<file path="config.mk">
export PLATFORM = asap7
export DESIGN_NAME = pipe_hazard_ctrl
export DESIGN_NICKNAME = d
export VERILOG_FILES = /design/src/rtl/pipe_ctrl_pkg.sv /design/src/rtl/pipe_load_use_detect.sv /design/src/rtl/pipe_hazard_ctrl.sv
export SDC_FILE = /design/constraint.sdc
export NUM_CORES = 1
export LEC_CHECK = 0
export ABC_AREA = 1
export BUFFER_PORTS_ARGS = -buffer_cell BUFx2_ASAP7_75t_R
export CELL_PAD_IN_SITES_DETAIL_PLACEMENT = 1
export CELL_PAD_IN_SITES_GLOBAL_PLACEMENT = 1
export CORE_MARGIN = 1.2
export CORE_UTILIZATION = 39
export CORNER = BC
export CTS_BUF_LIST = BUFx2_ASAP7_75t_R BUFx4_ASAP7_75t_R BUFx8_ASAP7_75t_R
export DETAILED_ROUTE_END_ITERATION = 8
export GPL_TIMING_DRIVEN = 1
export PLACE_DENSITY_LB_ADDON = 0.2
export SLEW_MARGIN = 30
export SYNTH_ARGS = -nofsm -noshare
export SYNTH_HDL_FRONTEND = slang
export SYNTH_SLANG_ARGS = --single-unit
</file>
<file path="constraint.sdc">
# times in ps, capacitances in fF
create_clock -name clk -period 200 [get_ports clk]
set_input_delay 10 -clock clk [delete_from_list [all_inputs] [get_ports clk]]
set_output_delay 10 -clock clk [all_outputs]
set_load 1 [all_outputs]
</file>
<file path="src/rtl/pipe_ctrl_pkg.sv">
// Shared constants for the pipeline sequencer: FSM state encoding and the
// stage indices used for the en/flush bundles.
package pipe_ctrl_pkg;

  typedef enum logic [1:0] {
    RUN      = 2'd0,
    MUL_WAIT = 2'd1
  } state_t;

  localparam int IF_ID    = 0;
  localparam int ID_EX    = 1;
  localparam int EX_MEM   = 2;
  localparam int MEM_WB   = 3;
  localparam int N_STAGES = 4;

  typedef logic [N_STAGES-1:0] stage_vec_t;

endpackage

</file>
<file path="src/rtl/pipe_load_use_detect.sv">
// Combinational load-use hazard detector: a load in EX whose destination is a
// non-zero register read by the instruction currently in ID.
module pipe_load_use_detect #(
  parameter int REG_ADDR_W = 5
) (
  input  logic [REG_ADDR_W-1:0] id_rs1,
  input  logic [REG_ADDR_W-1:0] id_rs2,
  input  logic                  id_uses_rs2,
  input  logic [REG_ADDR_W-1:0] ex_rd,
  input  logic                  ex_mem_read,
  output logic                  hazard
);

  // x0 is hardwired to zero, so a load targeting it can never create a dependency.
  assign hazard = ex_mem_read && (ex_rd != '0) &&
                  ((ex_rd == id_rs1) || (id_uses_rs2 && (ex_rd == id_rs2)));

endmodule

</file>
<file path="src/rtl/pipe_hazard_ctrl.sv">
// Central 5-stage pipeline sequencer: per-stage en/flush and PC enable from
// memory freeze, multiply countdown, taken branch and load-use hazards.
// Optional performance counters are enabled with `define PIPE_HAZARD_CTRL_PERF_EN.
module pipe_hazard_ctrl
  import pipe_ctrl_pkg::*;
#(
  parameter int REG_ADDR_W = 5,
  parameter int MUL_LAT    = 3,
  parameter int CNT_W      = 4
) (
  input  logic                  clk,
  input  logic                  arst,
  input  logic [REG_ADDR_W-1:0] id_rs1,
  input  logic [REG_ADDR_W-1:0] id_rs2,
  input  logic                  id_uses_rs2,
  input  logic [REG_ADDR_W-1:0] ex_rd,
  input  logic                  ex_mem_read,
  input  logic                  ex_branch_taken,
  input  logic                  ex_mul_start,
  input  logic                  mem_busy,
  output logic                  pc_en,
  output logic                  if_id_en,
  output logic                  if_id_flush,
  output logic                  id_ex_en,
  output logic                  id_ex_flush,
  output logic                  ex_mem_en,
  output logic                  ex_mem_flush,
  output logic                  mem_wb_en,
  output logic                  mem_wb_flush
`ifdef PIPE_HAZARD_CTRL_PERF_EN
  ,
  output logic [31:0]           stall_cycles,
  output logic [31:0]           flush_events
`endif
);

  state_t           state_q, state_d;
  logic [CNT_W-1:0] cnt_q, cnt_d;
  stage_vec_t       en, flush;
  logic             load_use;
  logic             mul_stall;
  logic             branch_flush;

  pipe_load_use_detect #(
    .REG_ADDR_W (REG_ADDR_W)
  ) u_load_use (
    .id_rs1      (id_rs1),
    .id_rs2      (id_rs2),
    .id_uses_rs2 (id_uses_rs2),
    .ex_rd       (ex_rd),
    .ex_mem_read (ex_mem_read),
    .hazard      (load_use)
  );

  // ex_mul_start is only honoured in RUN; MUL_WAIT runs off the countdown alone.
  assign mul_stall = ((state_q == RUN) && ex_mul_start && (MUL_LAT > 1)) ||
                     ((state_q == MUL_WAIT) && (cnt_q != '0));

  always_comb begin
    // NOTE: every variable gets a default before the priority chain so no path can infer a latch.
    en           = '1;
    flush        = '0;
    pc_en        = 1'b1;
    state_d      = state_q;
    cnt_d        = cnt_q;
    branch_flush = 1'b0;

    if (arst || mem_busy) begin
      en    = '0;
      pc_en = 1'b0;
    end else if (mul_stall) begin
      pc_en         = 1'b0;
      en[IF_ID]     = 1'b0;
      en[ID_EX]     = 1'b0;
      flush[EX_MEM] = 1'b1;
      if (state_q == RUN) begin
        state_d = MUL_WAIT;
        cnt_d   = CNT_W'(MUL_LAT - 2);
      end else begin
        cnt_d = cnt_q - CNT_W'(1);
      end
    end else if (state_q == MUL_WAIT) begin
      // Release cycle: EX/MEM captures the product with default controls.
      state_d = RUN;
    end else if (ex_branch_taken) begin
      flush[IF_ID] = 1'b1;
      flush[ID_EX] = 1'b1;
      branch_flush = 1'b1;
    end else if (load_use) begin
      pc_en        = 1'b0;
      en[IF_ID]    = 1'b0;
      flush[ID_EX] = 1'b1;
    end
  end

  // NOTE: sequential state uses non-blocking assignments so all flops update from pre-edge values.
  always_ff @(posedge clk or posedge arst) begin
    if (arst) begin
      state_q <= RUN;
      cnt_q   <= '0;
    end else begin
      state_q <= state_d;
      cnt_q   <= cnt_d;
    end
  end

  assign if_id_en     = en[IF_ID];
  assign if_id_flush  = flush[IF_ID];
  assign id_ex_en     = en[ID_EX];
  assign id_ex_flush  = flush[ID_EX];
  assign ex_mem_en    = en[EX_MEM];
  assign ex_mem_flush = flush[EX_MEM];
  assign mem_wb_en    = en[MEM_WB];
  assign mem_wb_flush = flush[MEM_WB];

`ifdef PIPE_HAZARD_CTRL_PERF_EN
  // Counters keep running through a memory freeze; they wrap naturally.
  always_ff @(posedge clk or posedge arst) begin
    if (arst) begin
      stall_cycles <= '0;
      flush_events <= '0;
    end else begin
      if (!pc_en)       stall_cycles <= stall_cycles + 32'd1;
      if (branch_flush) flush_events <= flush_events + 32'd1;
    end
  end
`endif

endmodule
</file>
; ---- After elaboration in Yosys (flattened, before gate mapping)
; Index checks and enable logic that the tools add are counted.
[word_totals]
reg_bits = 6
input_bits = 22
out_inout_bits = 9
wordCells = 41
[classes]
addsub = 1
eq_ne = 4
n_mux = 19
bitwise = 1
n_reduce_logical = 14
[ops]
columns = op, count
row1 = two-way mux 2 bit, 7
row2 = == test 5 bit, 2
row3 = two-way mux 1 bit, 10
row4 = logical AND 1 bit, 5
row5 = nonzero test 5 bit, 1
row6 = two-way mux 4 bit, 1
row7 = nonzero test 4 bit, 1
row8 = subtractor 4 x 1 -> 4 bit (second input constant), 1
row9 = logical OR 1 bit, 3
row10 = two-way mux 3 bit, 1
row11 = AND reduction 3 bit, 1
row12 = == test 2 x 1 -> 1 bit (second input constant), 1
row13 = logical NOT 2 bit, 1
row14 = != test 2 x 1 -> 1 bit (second input constant), 1
row15 = AND reduction 2 bit, 1
row16 = nonzero test 2 bit, 1
row17 = NOT 1 bit, 1

; ---- Depth between registers and ports, before layout
; Gate-level depths: netlist of run 1.
[depth]
ltp_word = 9
mapped_depth = 7

; ---- Hierarchy
; From an unflattened synthesis of run 1, not the netlist that was laid out.
[unflattened]
hier_cells = 77
hier_area_um2 = 9.535
[by_module_without_submodules]
columns = mod, instances, cells_per_inst, area_each_um2, seq_area_each_um2
row1 = pipe_hazard_ctrl, 1, 56, 6.692, 1.895
row2 = pipe_load_use_detect, 1, 21, 2.843, 0.000

; ---- Worst setup path after synthesis of run 1
; No wires, ideal clock.
[synth_path]
path_kind = reg2reg
start = register cnt_q[0]
end = register cnt_q[0]
arrival_ps = 137.1
slack_ps = 47.3
stages_incl_launch_ff = 6
n_path_buf = 0
synth_period_minus_slack_ps = 152.7
path_cell_list = DFFASRHQNx1 AND4x1 NOR2x1 OAI21x1 NAND2x1 OAI21x1
[synth_via]
elab_chain_cells = 4
word_cells_on_any_way = 6
[synth_lines]
columns = item, line_no
row1 = start: declaration, pipe_hazard_ctrl.sv:38  ; logic [CNT_W-1:0] cnt_q, cnt_d;
row2 = start signal: assignment, pipe_hazard_ctrl.sv:103  ; cnt_q <= cnt_d;
row3 = "parallel branches: the longest is 4 deep, another holds subtractor 4 x 1 -> 4 bit", --
; Several ways; the timed one is not identified.
; A chain may end at the register's enable or synchronous reset.

; ---- Worst setup path after layout of run 1
[layout_path]
start = register state_q[0]
end = output port id_ex_flush
[layout_via]
elab_chain_cells = 5
word_cells_on_any_way = 8
[layout_lines]
columns = item, line_no
row1 = start: declaration, pipe_hazard_ctrl.sv:37  ; state_t state_q, state_d;
row2 = start signal: assignment, pipe_hazard_ctrl.sv:102  ; state_q <= state_d;
row3 = == test 2 x 1 -> 1 bit / logical NOT 2 bit (equally long branches), "pipe_hazard_ctrl.sv:57, pipe_hazard_ctrl.sv:82, pipe_hazard_ctrl.sv:56"
row4 = logical AND 1 bit (on tied branches), "pipe_hazard_ctrl.sv:57, pipe_hazard_ctrl.sv:56"
row5 = logical OR 1 bit, pipe_hazard_ctrl.sv:56  ; assign mul_stall = ((state_q == RUN) && ex_mul_start && (MUL_LAT > 1)) ||
row6 = two-way mux 2 bit (*), pipe_hazard_ctrl.sv:71  ; end else if (mul_stall) begin
row7 = two-way mux 3 bit (*), pipe_hazard_ctrl.sv:68  ; if (arst || mem_busy) begin
row8 = end: declaration, pipe_hazard_ctrl.sv:25  ; output logic id_ex_flush,
; Every way passes the cells marked *; elsewhere a longest branch is shown, timed or not.

==> out/metrics.csv, run 1 <==
stage;metric;value;unit
status;status;finished, final reports clean;
finish;diodes;0;
finish;drive_above_1_share;43.9;%
timing;worst_slack;17.2;ps
clocking;cts_root_buffer;BUFx2;
power_and_ir_drop;p_leak;7.93;nW
timing;finalCritPeriodShare;91.4;%
worst_setup_path;cp-end-kind;output pin;
worst_setup_path;critical_path_buf_inv_count;2;
min_path;hold_path.class;input pin to asynchronous set/reset pin;
clocking;clk_path_buf_depth;2;
worst_setup_path;critical_path.cell_chain;INVx1, OR4x1, AOI21x1, BUFx2;
detailed_routing;first_pass_iters;2;
timing;grt_setup_unrepaired;no;
detailed_routing;drcViolationCount;0;
detailed_routing;dr.first_iter.drc_count;7;
floorplanning;fp.dieW;7.66;um
power_and_ir_drop;power;330;uW
detailed_routing;wirelength;202;um
worst_setup_path;critPathTopFamily;flip-flops;
floorplanning;rows;18;
timing;setup_tns;0;ps
worst_setup_path;required;190;ps
grt;grt_start_max_net_pins;8;
timing;min_period;183;ps
power_and_ir_drop;ir_worst_vdd;13600;uV
timing;finalSetupViolCount;0;
clocking;clkLatencyLatePin;26;ps
placement;hpwl;192;um
synth;ys_ff_latch;5;
timing;skew;1.02;ps
detailed_routing;highest_layer;M5;
detailed_routing;wl_per_cell;1.27;um
grt;grt_pass1_vias;828;
worst_setup_path;cpPeakStageDelay;58;ps
detailed_routing;drtAntennaViolNets;0;
synth;syn_inst;90;
worst_setup_path;path_class;register to output pin;
synth;syn_area_per_cell;0.120;um2
clocking;cts_resized;0;
detailed_routing;vias;783;
grt;grt_pass1_wl;332;um
timing;slew_headroom;82.0;%
placement;dp_slack;38.9;ps
placement;place_area;13.7;um2
worst_setup_path;cp_slowest_cell;DFFASRHQNx1;
placement;port_buffers;29;
worst_setup_path;startpoint_type;register;
detailed_routing;vias_per_cell;4.92;
floorplanning;core-area;25.2;um2
clocking;htreeDepth;1;
finish;postLayoutCellArea;14.1;um2
floorplanning;die_area;58.7;um2
clocking;cts_tree;built;
placement;dp_cells;154;
placement;gp_congestion;0.463;
floorplanning;start_util;42.9;%
flow_run;maxCapViolCount;0;
synth;synth.distinct_cells;21;
clocking;cts.sinks;5;
detailed_routing;wl_m4;25;um
clocking;postCtsSetupBuffers;0;
clocking;cts_inserted_buffers;3;
finish;instances_no_fill;159;
timing;fmax;5470;MHz
timing;tightest_slew;57.6;ps
timing;maxSlewViolCount;0;
grt;grt_util_all_layers;4.47;%
worst_setup_path;worst-path-max-fanout;7;
floorplanning;fp.dieH;7.66;um
grt;grt.overflow.total;0;
synth;synth_warnings;1;
finish;layout.nets;146;
detailed_routing;wl_m2;81;um
synth;syn-cell-area;10.8;um2
finish;syn_to_final_growth;30.1;%
synth;synth_seq_area_share;17.5;%
power_and_ir_drop;powerDensity;23500;nW/um2
floorplanning;ios;31;
worst_setup_path;cp_data_arrival_time;173;ps
timing;final_hold_viol_count;0;
clocking;clkSlewWorstSetupHoldPaths;9;ps
detailed_routing;dr_wl_m3;78;um
logic make-up after synthesis:
| logic type | Yosys count | synth area share [%] |
|---|---|---|
| and+or+nand+nor | 32 | 30.8 |
| buffers and inverters | 18 | 9.45 |
| xor gates and xnor gates | 17 | 25.2 |
| AOI/OAI and AO/OA | 16 | 16.2 |
| DFF | 5 | 17.5 |
| other | 2 | 0.810 |
cell usage in the layout (no fill, tap or decap), drive strengths merged:
cell type | netlist | layout
TIEHI | 1 | 5
NAND3 | 4 | 4
NAND2 | 7 | 7
OR4 | 1 | 1
INV | 13 | 13
XOR2 | 9 | 9
TIELO | 1 | 1
AND2 | 2 | 2
NOR2 | 14 | 14
DFFASRHQN | 5 | 5
AND4 | 1 | 1
BUF | 5 | 34
NOR3 | 2 | 2
XNOR2 | 8 | 8
AO21 | 4 | 4
AND3 | 1 | 1
OAI21 | 7 | 7
AOI21 | 5 | 5
synth_stat cells:
| master | n | area (um2) |
|---|---|---|
| NOR2x2 | 1 | 0.146 |
| AO21x1 | 4 | 0.350 |
| NAND2x1 | 7 | 0.612 |
| NAND3x1 | 4 | 0.642 |
| INVx1 | 13 | 0.569 |
| AND4x1 | 1 | 0.102 |
| OR4x1 | 1 | 0.102 |
| DFFASRHQNx1 | 5 | 1.90 |
| TIELOx1 | 1 | 0.0437 |
| BUFx2 | 3 | 0.219 |
| AND3x1 | 1 | 0.0875 |
| AND2x2 | 2 | 0.175 |
| XOR2x2 | 9 | 1.44 |
| NOR2x1 | 13 | 1.14 |
| NOR3x1 | 2 | 0.321 |
| AOI21x1 | 5 | 0.583 |
| TIEHIx1 | 1 | 0.0437 |
| BUFx3 | 1 | 0.0875 |
| OAI21x1 | 7 | 0.816 |
| BUFx6f | 1 | 0.146 |
| XNOR2x2 | 8 | 1.28 |
report_power, final:
group | switching (mW) | internal [mW] | leakage, nW
Sequential | 0.0301 | 0.0627 | 0.571
Clock | 0.0153 | 0.0262 | 0.174
Combinational | 0.105 | 0.0914 | 7.19
per-stage QoR:
step | util, % | hold slack (ps)
3_5_place_dp | 54.3 | 23.9
6_report | 55.8 | 5.76
4_1_cts | 55.8 | 4.78
3_3_place_gp | 54.3 | 24.0
2_1_floorplan | - | 7.79
5_1_grt | 55.8 | 5.79
timing repair:
action / in CTS / in global routing
setup endpoints to repair: 0 / 0
hold buffers: 1 / 0
endpoints found under the hold margin: 5 / 0
metal layers:
layer,vias to the layer above,GRT usage (%)
M1,336,-
M3,45,7.14
M2,389,9.69
M6,0,0
M4,13,2.26
M5,0,3.18
M7,-,0
final cells by class:
type | instances | area [um2]
fill | 202 | 11.1
multi-input combinational | 65 | 7.80
timing repair buffer | 30 | 2.19
sequential | 5 | 1.90
tap | 36 | 1.05
inverter | 13 | 0.569
clock buffer | 4 | 0.292
tie | 6 | 0.262
registers in the layout, summed over array words and instances (netlist names):
register / flops
state_q: 1
cnt_q: 4
worst register-to-register path, delay by kind of cell, from the launching register on:
family	cells	stage delay (ps)
AOI/OAI and AO/OA	2	39
DFF	1	54
and+or+nand+nor	3	56
path summary, 6_finish.rpt:
path	start	endpoint	slack (ps)	cells past startpoint
min	arst	cnt_q[2]	6	3
min in group clk	mem_busy	state_q[0]	18	4
min reg2reg	cnt_q[3]	cnt_q[3]	41	1
max reg2reg	cnt_q[0]	cnt_q[0]	37	5
max in group asynchronous	arst	cnt_q[3]	183	3
max	state_q[0]	id_ex_flush	17	4
No activity file was read; power rests on OpenSTA's default activity.
==> run 2: changes to the inputs <==
GPL_TIMING_DRIVEN = 0   (was 1)
==> run 2 against run 1 <==
  * First-iteration DRC count rose to 2.9 times the previous value
  * Via count grew 4.1%
  * Critical path depth rose by 2
  * Sequential power decreased by 7.3%
  * Utilization is 1.5 points higher
  * Global-route usage up 0.18 points
  * Cell count up 2.5%
  * Total power up 4.3%
  * Flip-flop and latch count is the same
  * Die area did not move
  * Highest routed layer unchanged
==> out/metrics.csv, run 2 (synthesis results as in run 1) <==
stage;metric;value;unit
status;status;finished, final reports clean;
power_and_ir_drop;switching_power;154;uW
finish;syn_to_final_growth;33.6;%
placement;port_buffers;28;
detailed_routing;wl_per_cell;1.28;um
timing;slew_headroom;81.4;%
finish;final_common_cell;BUFx2;
detailed_routing;dr.first_iter.drc_count;20;
clocking;htreeDepth;1;
timing;min_period;191;ps
timing;maxSlewViolCount;0;
clocking;cts_root_buffer;BUFx2;
finish;nFillCells;206;
clocking;cts_tree;built;
timing;grt_setup_unrepaired;no;
worst_setup_path;timing.rr.end;cnt_q[2];
clocking;clkSlewWorstSetupHoldPaths;9;ps
grt;grt_pass1_vias;884;
clocking;clkLatencyLatePin;26;ps
clocking;cts.sinks;5;
worst_setup_path;cp_data_arrival_time;181;ps
detailed_routing;vias;815;
worst_setup_path;r2r_setup_slack;37;ps
finish;largest_reg_flops;4;
detailed_routing;drcViolationCount;0;
grt;grt_util_all_layers;4.65;%
finish;reg_top3;cnt_q x4, state_q x1;
finish;mostFrequentLayoutCells;36 x BUFx2, 13 x NOR2x1, 13 x INVx1, 9 x XOR2x2, 8 x XNOR2x2;
detailed_routing;vias_per_cell;5.00;
power_and_ir_drop;seqPwrFrac;24.9;%
power_and_ir_drop;clockPowerShare;12.2;%
worst_setup_path;worst-path-max-fanout;6;
worst_setup_path;crit_path_frequent_cell;BUFx2;
detailed_routing;first_pass_iters;2;
clocking;holdBufCountCts;1;
floorplanning;core-area;25.2;um2
floorplanning;fp.dieH;7.66;um
floorplanning;start_util;42.9;%
flow_run;maxCapViolCount;0;
worst_setup_path;reg2reg_from;cnt_q[0];
timing;final_hold_viol_count;0;
grt;grt_pass1_wl;352;um
placement;hpwl;194;um
power_and_ir_drop;ir_worst_vdd;13900;uV
finish;drive_above_1_share;45.7;%
min_path;hold_path.class;input pin to asynchronous set/reset pin;
floorplanning;fp.dieW;7.66;um
timing;tightest_slew;59.5;ps
placement;gp_congestion;0.462;
clocking;cts_inserted_buffers;3;
timing;skew;0.990;ps
detailed_routing;wirelength;208;um
clocking;cts_resized;0;
finish;layout.nets;150;
grt;grt_start_max_net_pins;8;
worst_setup_path;cp_slowest_cell;DFFASRHQNx1;
timing;finalSetupViolCount;0;
clocking;clk_path_buf_depth;2;
power_and_ir_drop;intPower;191;uW
floorplanning;rows;18;
worst_setup_path;critical_path.cell_chain;AND3x1, AO21x1, NAND3x1, AOI21x1, BUFx2, BUFx2;
timing;fmax;5230;MHz
worst_setup_path;reg2reg_depth;5;
worst_setup_path;path_class;register to output pin;
finish;top_register;cnt_q;
floorplanning;die_area;58.7;um2
worst_setup_path;cpPeakStageDelay;55;ps
clocking;postCtsSetupBuffers;0;
timing;setup_tns;0;ps
grt;grt.overflow.total;0;
finish;diodes;0;
power_and_ir_drop;power;345;uW
power_and_ir_drop;powerDensity;23900;nW/um2
power_and_ir_drop;p_leak;8.26;nW
power_and_ir_drop;swShare;44.6;%
worst_setup_path;startpoint_type;register;
worst_setup_path;required;190;ps
worst_setup_path;cp-end-kind;output pin;
detailed_routing;drtAntennaViolNets;0;
power_and_ir_drop;combPwrFrac;62.9;%
timing;finalCritPeriodShare;95.6;%
floorplanning;ios;31;
run 2: cell types whose count changed in the layout (fill, tap and decap cells not counted), sizes merged:
cell / change
BUF: +4
run 2: cell type report:
cell class	count	area, um2	share of cell area [%]
Clock buffer	4	0.292	2.02
Buffer	5	0.452	3.13
Tie cell	6	0.262	1.82
Timing Repair Buffer	29	2.11	14.6
Tap cell	36	1.05	7.27
Multi-Input combinational cell	65	7.80	54.0
Sequential cell	5	1.90	13.1
Inverter	13	0.569	3.94
run 2: how the worst max path moves through the flow:
| stage | start | endpoint | slack [ps] | cells after the start |
|---|---|---|---|---|
| final | cnt_q[0] | pc_en | 9 | 6 |
| after global routing | cnt_q[0] | pc_en | 0.3 | 6 |
| after CTS | cnt_q[0] | pc_en | 7 | 6 |
| after detailed placement | cnt_q[0] | pc_en | 37 | 6 |
| after global placement | cnt_q[0] | pc_en | 38 | 6 |
| after floorplan | cnt_q[0] | cnt_q[0] | 47 | 5 |
run 2: metrics by stage:
| step | worst slack [ps] | area (um2) | std cells | util [%] | hold WS (ps) |
|---|---|---|---|---|---|
| after floorplan | 47.3 | 11.0 | 94 | - | 7.79 |
| after global placement | 38.5 | 14.1 | 158 | 55.8 | 24.1 |
| after detailed placement | 36.6 | 14.1 | 158 | 55.8 | 24.0 |
| after CTS | 7.27 | 14.4 | 163 | 57.3 | 4.65 |
| after global routing | 0.311 | 14.4 | 163 | 57.3 | 5.77 |
| final | 8.75 | 14.4 | 163 | 57.3 | 4.93 |
run 2: power groups by stage:
stage          Combinational, mW  Sequential [mW]  Clock [mW]
6_report                   0.217           0.0860      0.0419
5_1_grt                    0.230           0.0879      0.0448
4_1_cts                    0.219           0.0864      0.0422
3_5_place_dp               0.218           0.0869           0
3_3_place_gp               0.215           0.0868           0
2_1_floorplan              0.182           0.0841           0
run 2: per-layer routing:
layer / wire length [um] / GRT usage (%) / vias up
M4: 25 / 2.89 / 11
M1: - / - / 344
M7: 0 / 0 / -
M3: 89 / 8.37 / 41
M2: 79 / 9.37 / 419
M5: 13 / 2.31 / 0
M6: 0 / 0 / 0
run 2: worst max-delay path, delay by kind of cell, from the launching register on:
kind	cells	cell delay [ps]
DFF	1	55
AOI/OAI and AO/OA	2	33
buffers and inverters	2	27
and+or+nand+nor	2	39
==> run 3: changes to the inputs <==
ABC_AREA = not set   (was 1)
CORE_UTILIZATION = 36   (was 39)
==> run 3 against run 2 <==
  * Register-to-register slack improved by 7 ps
  * Sequential power fell by 8.4%
  * Cell count shrank 13%
  * Clock skew hardly changed
  * Total power shrank 28%
  * Combinational power shrank 41%
  * Global-route usage about the same
  * Synthesized cell count fell by 24%
  * Routed wire length shrank 13%
  * Worst setup slack about the same
  * Largest power group unchanged
==> out/metrics.csv, run 3 <==
stage;metric;value;unit
power_and_ir_drop;p_leak;7.38;nW
grt;grt_start_max_net_pins;9;
worst_setup_path;startpoint_type;register;
synth;synthArstFlopShare;100;%
clocking;cts_tree;built;
grt;grt.overflow.total;0;
synth;yosys-top-cells-area;DFFASRHQNx1 23%, XOR2x2 9.6%, XNOR2x2 5.7%, BUFx6f 5.2%, INVx1 5.2%;
floorplanning;die_area;52.1;um2
timing;maxSlewViolCount;0;
status;status;finished, final reports clean;
grt;grt_pass1_vias;814;
clocking;cts_resized;0;
grt;grt_util_all_layers;4.67;%
timing;skew;0.949;ps
floorplanning;fp.dieW;7.22;um
timing;min_period;191;ps
timing;final_hold_viol_count;0;
finish;mostFrequentLayoutCells;37 x BUFx2, 10 x INVx1;
timing;slew_headroom;87.7;%
flow_run;maxCapViolCount;0;
synth;synthTopCellsByCount;10 x INVx1, 5 x DFFASRHQNx1, 5 x NAND2x1, 5 x XOR2x2, 4 x OA21x2;
timing;finalSetupViolCount;0;
clocking;clk_path_buf_depth;2;
finish;layout.nets;131;
worst_setup_path;timing.rr.end;cnt_q[0];
clocking;htreeDepth;1;
worst_setup_path;path_class;register to output pin;
detailed_routing;dr.first_iter.drc_count;15;
floorplanning;start_util;38.4;%
synth;yosysMostFrequentCell;INVx1;
floorplanning;rows;17;
timing;finalCritPeriodShare;95.6;%
worst_setup_path;cp_slowest_cell;DFFASRHQNx1;
clocking;clkSlewWorstSetupHoldPaths;9;ps
power_and_ir_drop;ir_worst_vdd;6340;uV
clocking;cts_root_buffer;BUFx2;
synth;synth_warnings;1;
finish;syn_to_final_growth;45.6;%
min_path;hold_path.class;input pin to asynchronous set/reset pin;
timing;fmax;5230;MHz
worst_setup_path;reg2reg_depth;5;
worst_setup_path;cpPeakStageDelay;53;ps
detailed_routing;first_pass_iters;2;
floorplanning;ios;31;
synth;syn_area_per_cell;0.123;um2
floorplanning;fp.dieH;7.22;um
grt;grt_pass1_wl;306;um
timing;grt_setup_unrepaired;no;
finish;top_register;cnt_q;
finish;diodes;0;
placement;port_buffers;29;
worst_setup_path;critical_path.cell_chain;AND4x2, NAND2x2, AOI21x1, OA21x2, BUFx2, BUFx2;
timing;setup_tns;0;ps
detailed_routing;drtAntennaViolNets;0;
worst_setup_path;required;190;ps
worst_setup_path;r2r_setup_slack;44;ps
placement;hpwl;165;um
worst_setup_path;reg2reg_from;cnt_q[1];
placement;gp_congestion;0.507;
synth;syn-cell-area;8.37;um2
timing;tightest_slew;39.3;ps
detailed_routing;drcViolationCount;0;
finish;final_common_cell;BUFx2;
detailed_routing;vias_per_cell;4.96;
detailed_routing;wirelength;181;um
synth;synth.distinct_cells;29;
clocking;cts.sinks;5;
finish;largest_reg_flops;4;
synth;ys_ff_latch;5;
finish;reg_top3;cnt_q x4, state_q x1;
floorplanning;core-area;21.8;um2
finish;drive_above_1_share;60.2;%
clocking;cts_inserted_buffers;3;
detailed_routing;wl_per_cell;1.27;um
placement;place_area;11.6;um2
synth;synth_seq_area_share;22.6;%
synth;syn_inst;68;
clocking;clkLatencyLatePin;26;ps
synth;synth_top_cell_by_area;DFFASRHQNx1;
synth;synthFlopType;DFFASRHQNx1;
worst_setup_path;cp-end-kind;output pin;
detailed_routing;vias;704;
worst_setup_path;worst-path-max-fanout;5;
power_and_ir_drop;powerDensity;20400;nW/um2
worst_setup_path;cp_data_arrival_time;181;ps
synth;netlist.area_leader.share;22.6;%
worst_setup_path;crit_path_frequent_cell;BUFx2;
finish;postLayoutCellArea;12.2;um2
[run 3: changes by cell type in the layout (fill, tap and decap cells not counted), sizes merged, moves of 3 or more]
| cell | previous run | this run |
|---|---|---|
| OAI21 | 7 | 3 |
| XOR2 | 9 | 5 |
| OA21 | 0 | 4 |
| AOI21 | 5 | 2 |
| XNOR2 | 8 | 3 |
| NAND3 | 4 | 0 |
| BUF | 38 | 42 |
| NOR2 | 14 | 0 |
| OR3 | 0 | 3 |
[run 3: worst max path at each step]
stage               startpoint        to  slack, ps  cells after the start
global route          cnt_q[1]     pc_en          3                      6
floorplan             cnt_q[1]  cnt_q[0]         51                      5
global placement      cnt_q[0]     pc_en         37                      6
finish                cnt_q[1]     pc_en          9                      6
detailed placement    cnt_q[0]     pc_en         36                      6
CTS                   cnt_q[0]     pc_en          7                      6
[run 3: layer usage]
metal  routed length (um)  GRT usage [%]  share of wire [%]
M7                      0              0                  0
M4                     20           3.69                 11
M3                     79           8.53                 44
M5                     11           2.19                6.1
M6                      0              0                  0
M2                     69           8.78                 38
[run 3: report_power, final]
group	switching [mW]	total, mW	internal (mW)
sequential	0.0194	0.0788	0.0594
clock	0.0155	0.0416	0.0262
combinational	0.0545	0.129	0.0740
[run 3: worst max-delay path, delay by kind of cell (launching register included)]
kind,cells,cell delay [ps]
DFF,1,53
AOI/OAI and AO/OA,2,29
buffers and inverters,2,25
and+or+nand+nor,2,47
[run 3: area by class of cell]
class / count / area [um2]
tie cells: 6 / 0.262
well taps: 34 / 0.991
clock buffers: 4 / 0.292
fillers: 180 / 9.62
multi-input cells: 44 / 5.18
repair buffers: 32 / 2.36
plain buffers: 6 / 0.656
flip-flops and latches: 5 / 1.90
inverters: 11 / 0.554
[run 3: what timing repair did]
| item | 4_1_cts | 5_1_grt |
|---|---|---|
| setup buffers | 0 | 2 |
| endpoints found under the hold margin | 5 | 0 |
| hold buffers | 1 | 0 |
| setup endpoints to repair | 0 | 1 |
[run 3: cells by family after synthesis]
group,synth area share (%)
simple gates,25.4
buf+inv,14.5
compound gates,21.1
xor+xnor,15.3
flops,22.6
other cells,1.05
[run 3: metrics by stage]
step	setup WS [ps]	utilization, %	hold WS (ps)	std cells	power, mW
2_1_floorplan	51.3	-	7.79	72	0.172
3_3_place_gp	36.6	53.4	19.8	135	0.195
3_5_place_dp	36.1	53.4	19.9	135	0.196
4_1_cts	6.96	55.1	0.340	140	0.238
5_1_grt	2.93	55.9	0.413	142	0.258
6_report	8.70	55.9	0.539	142	0.249
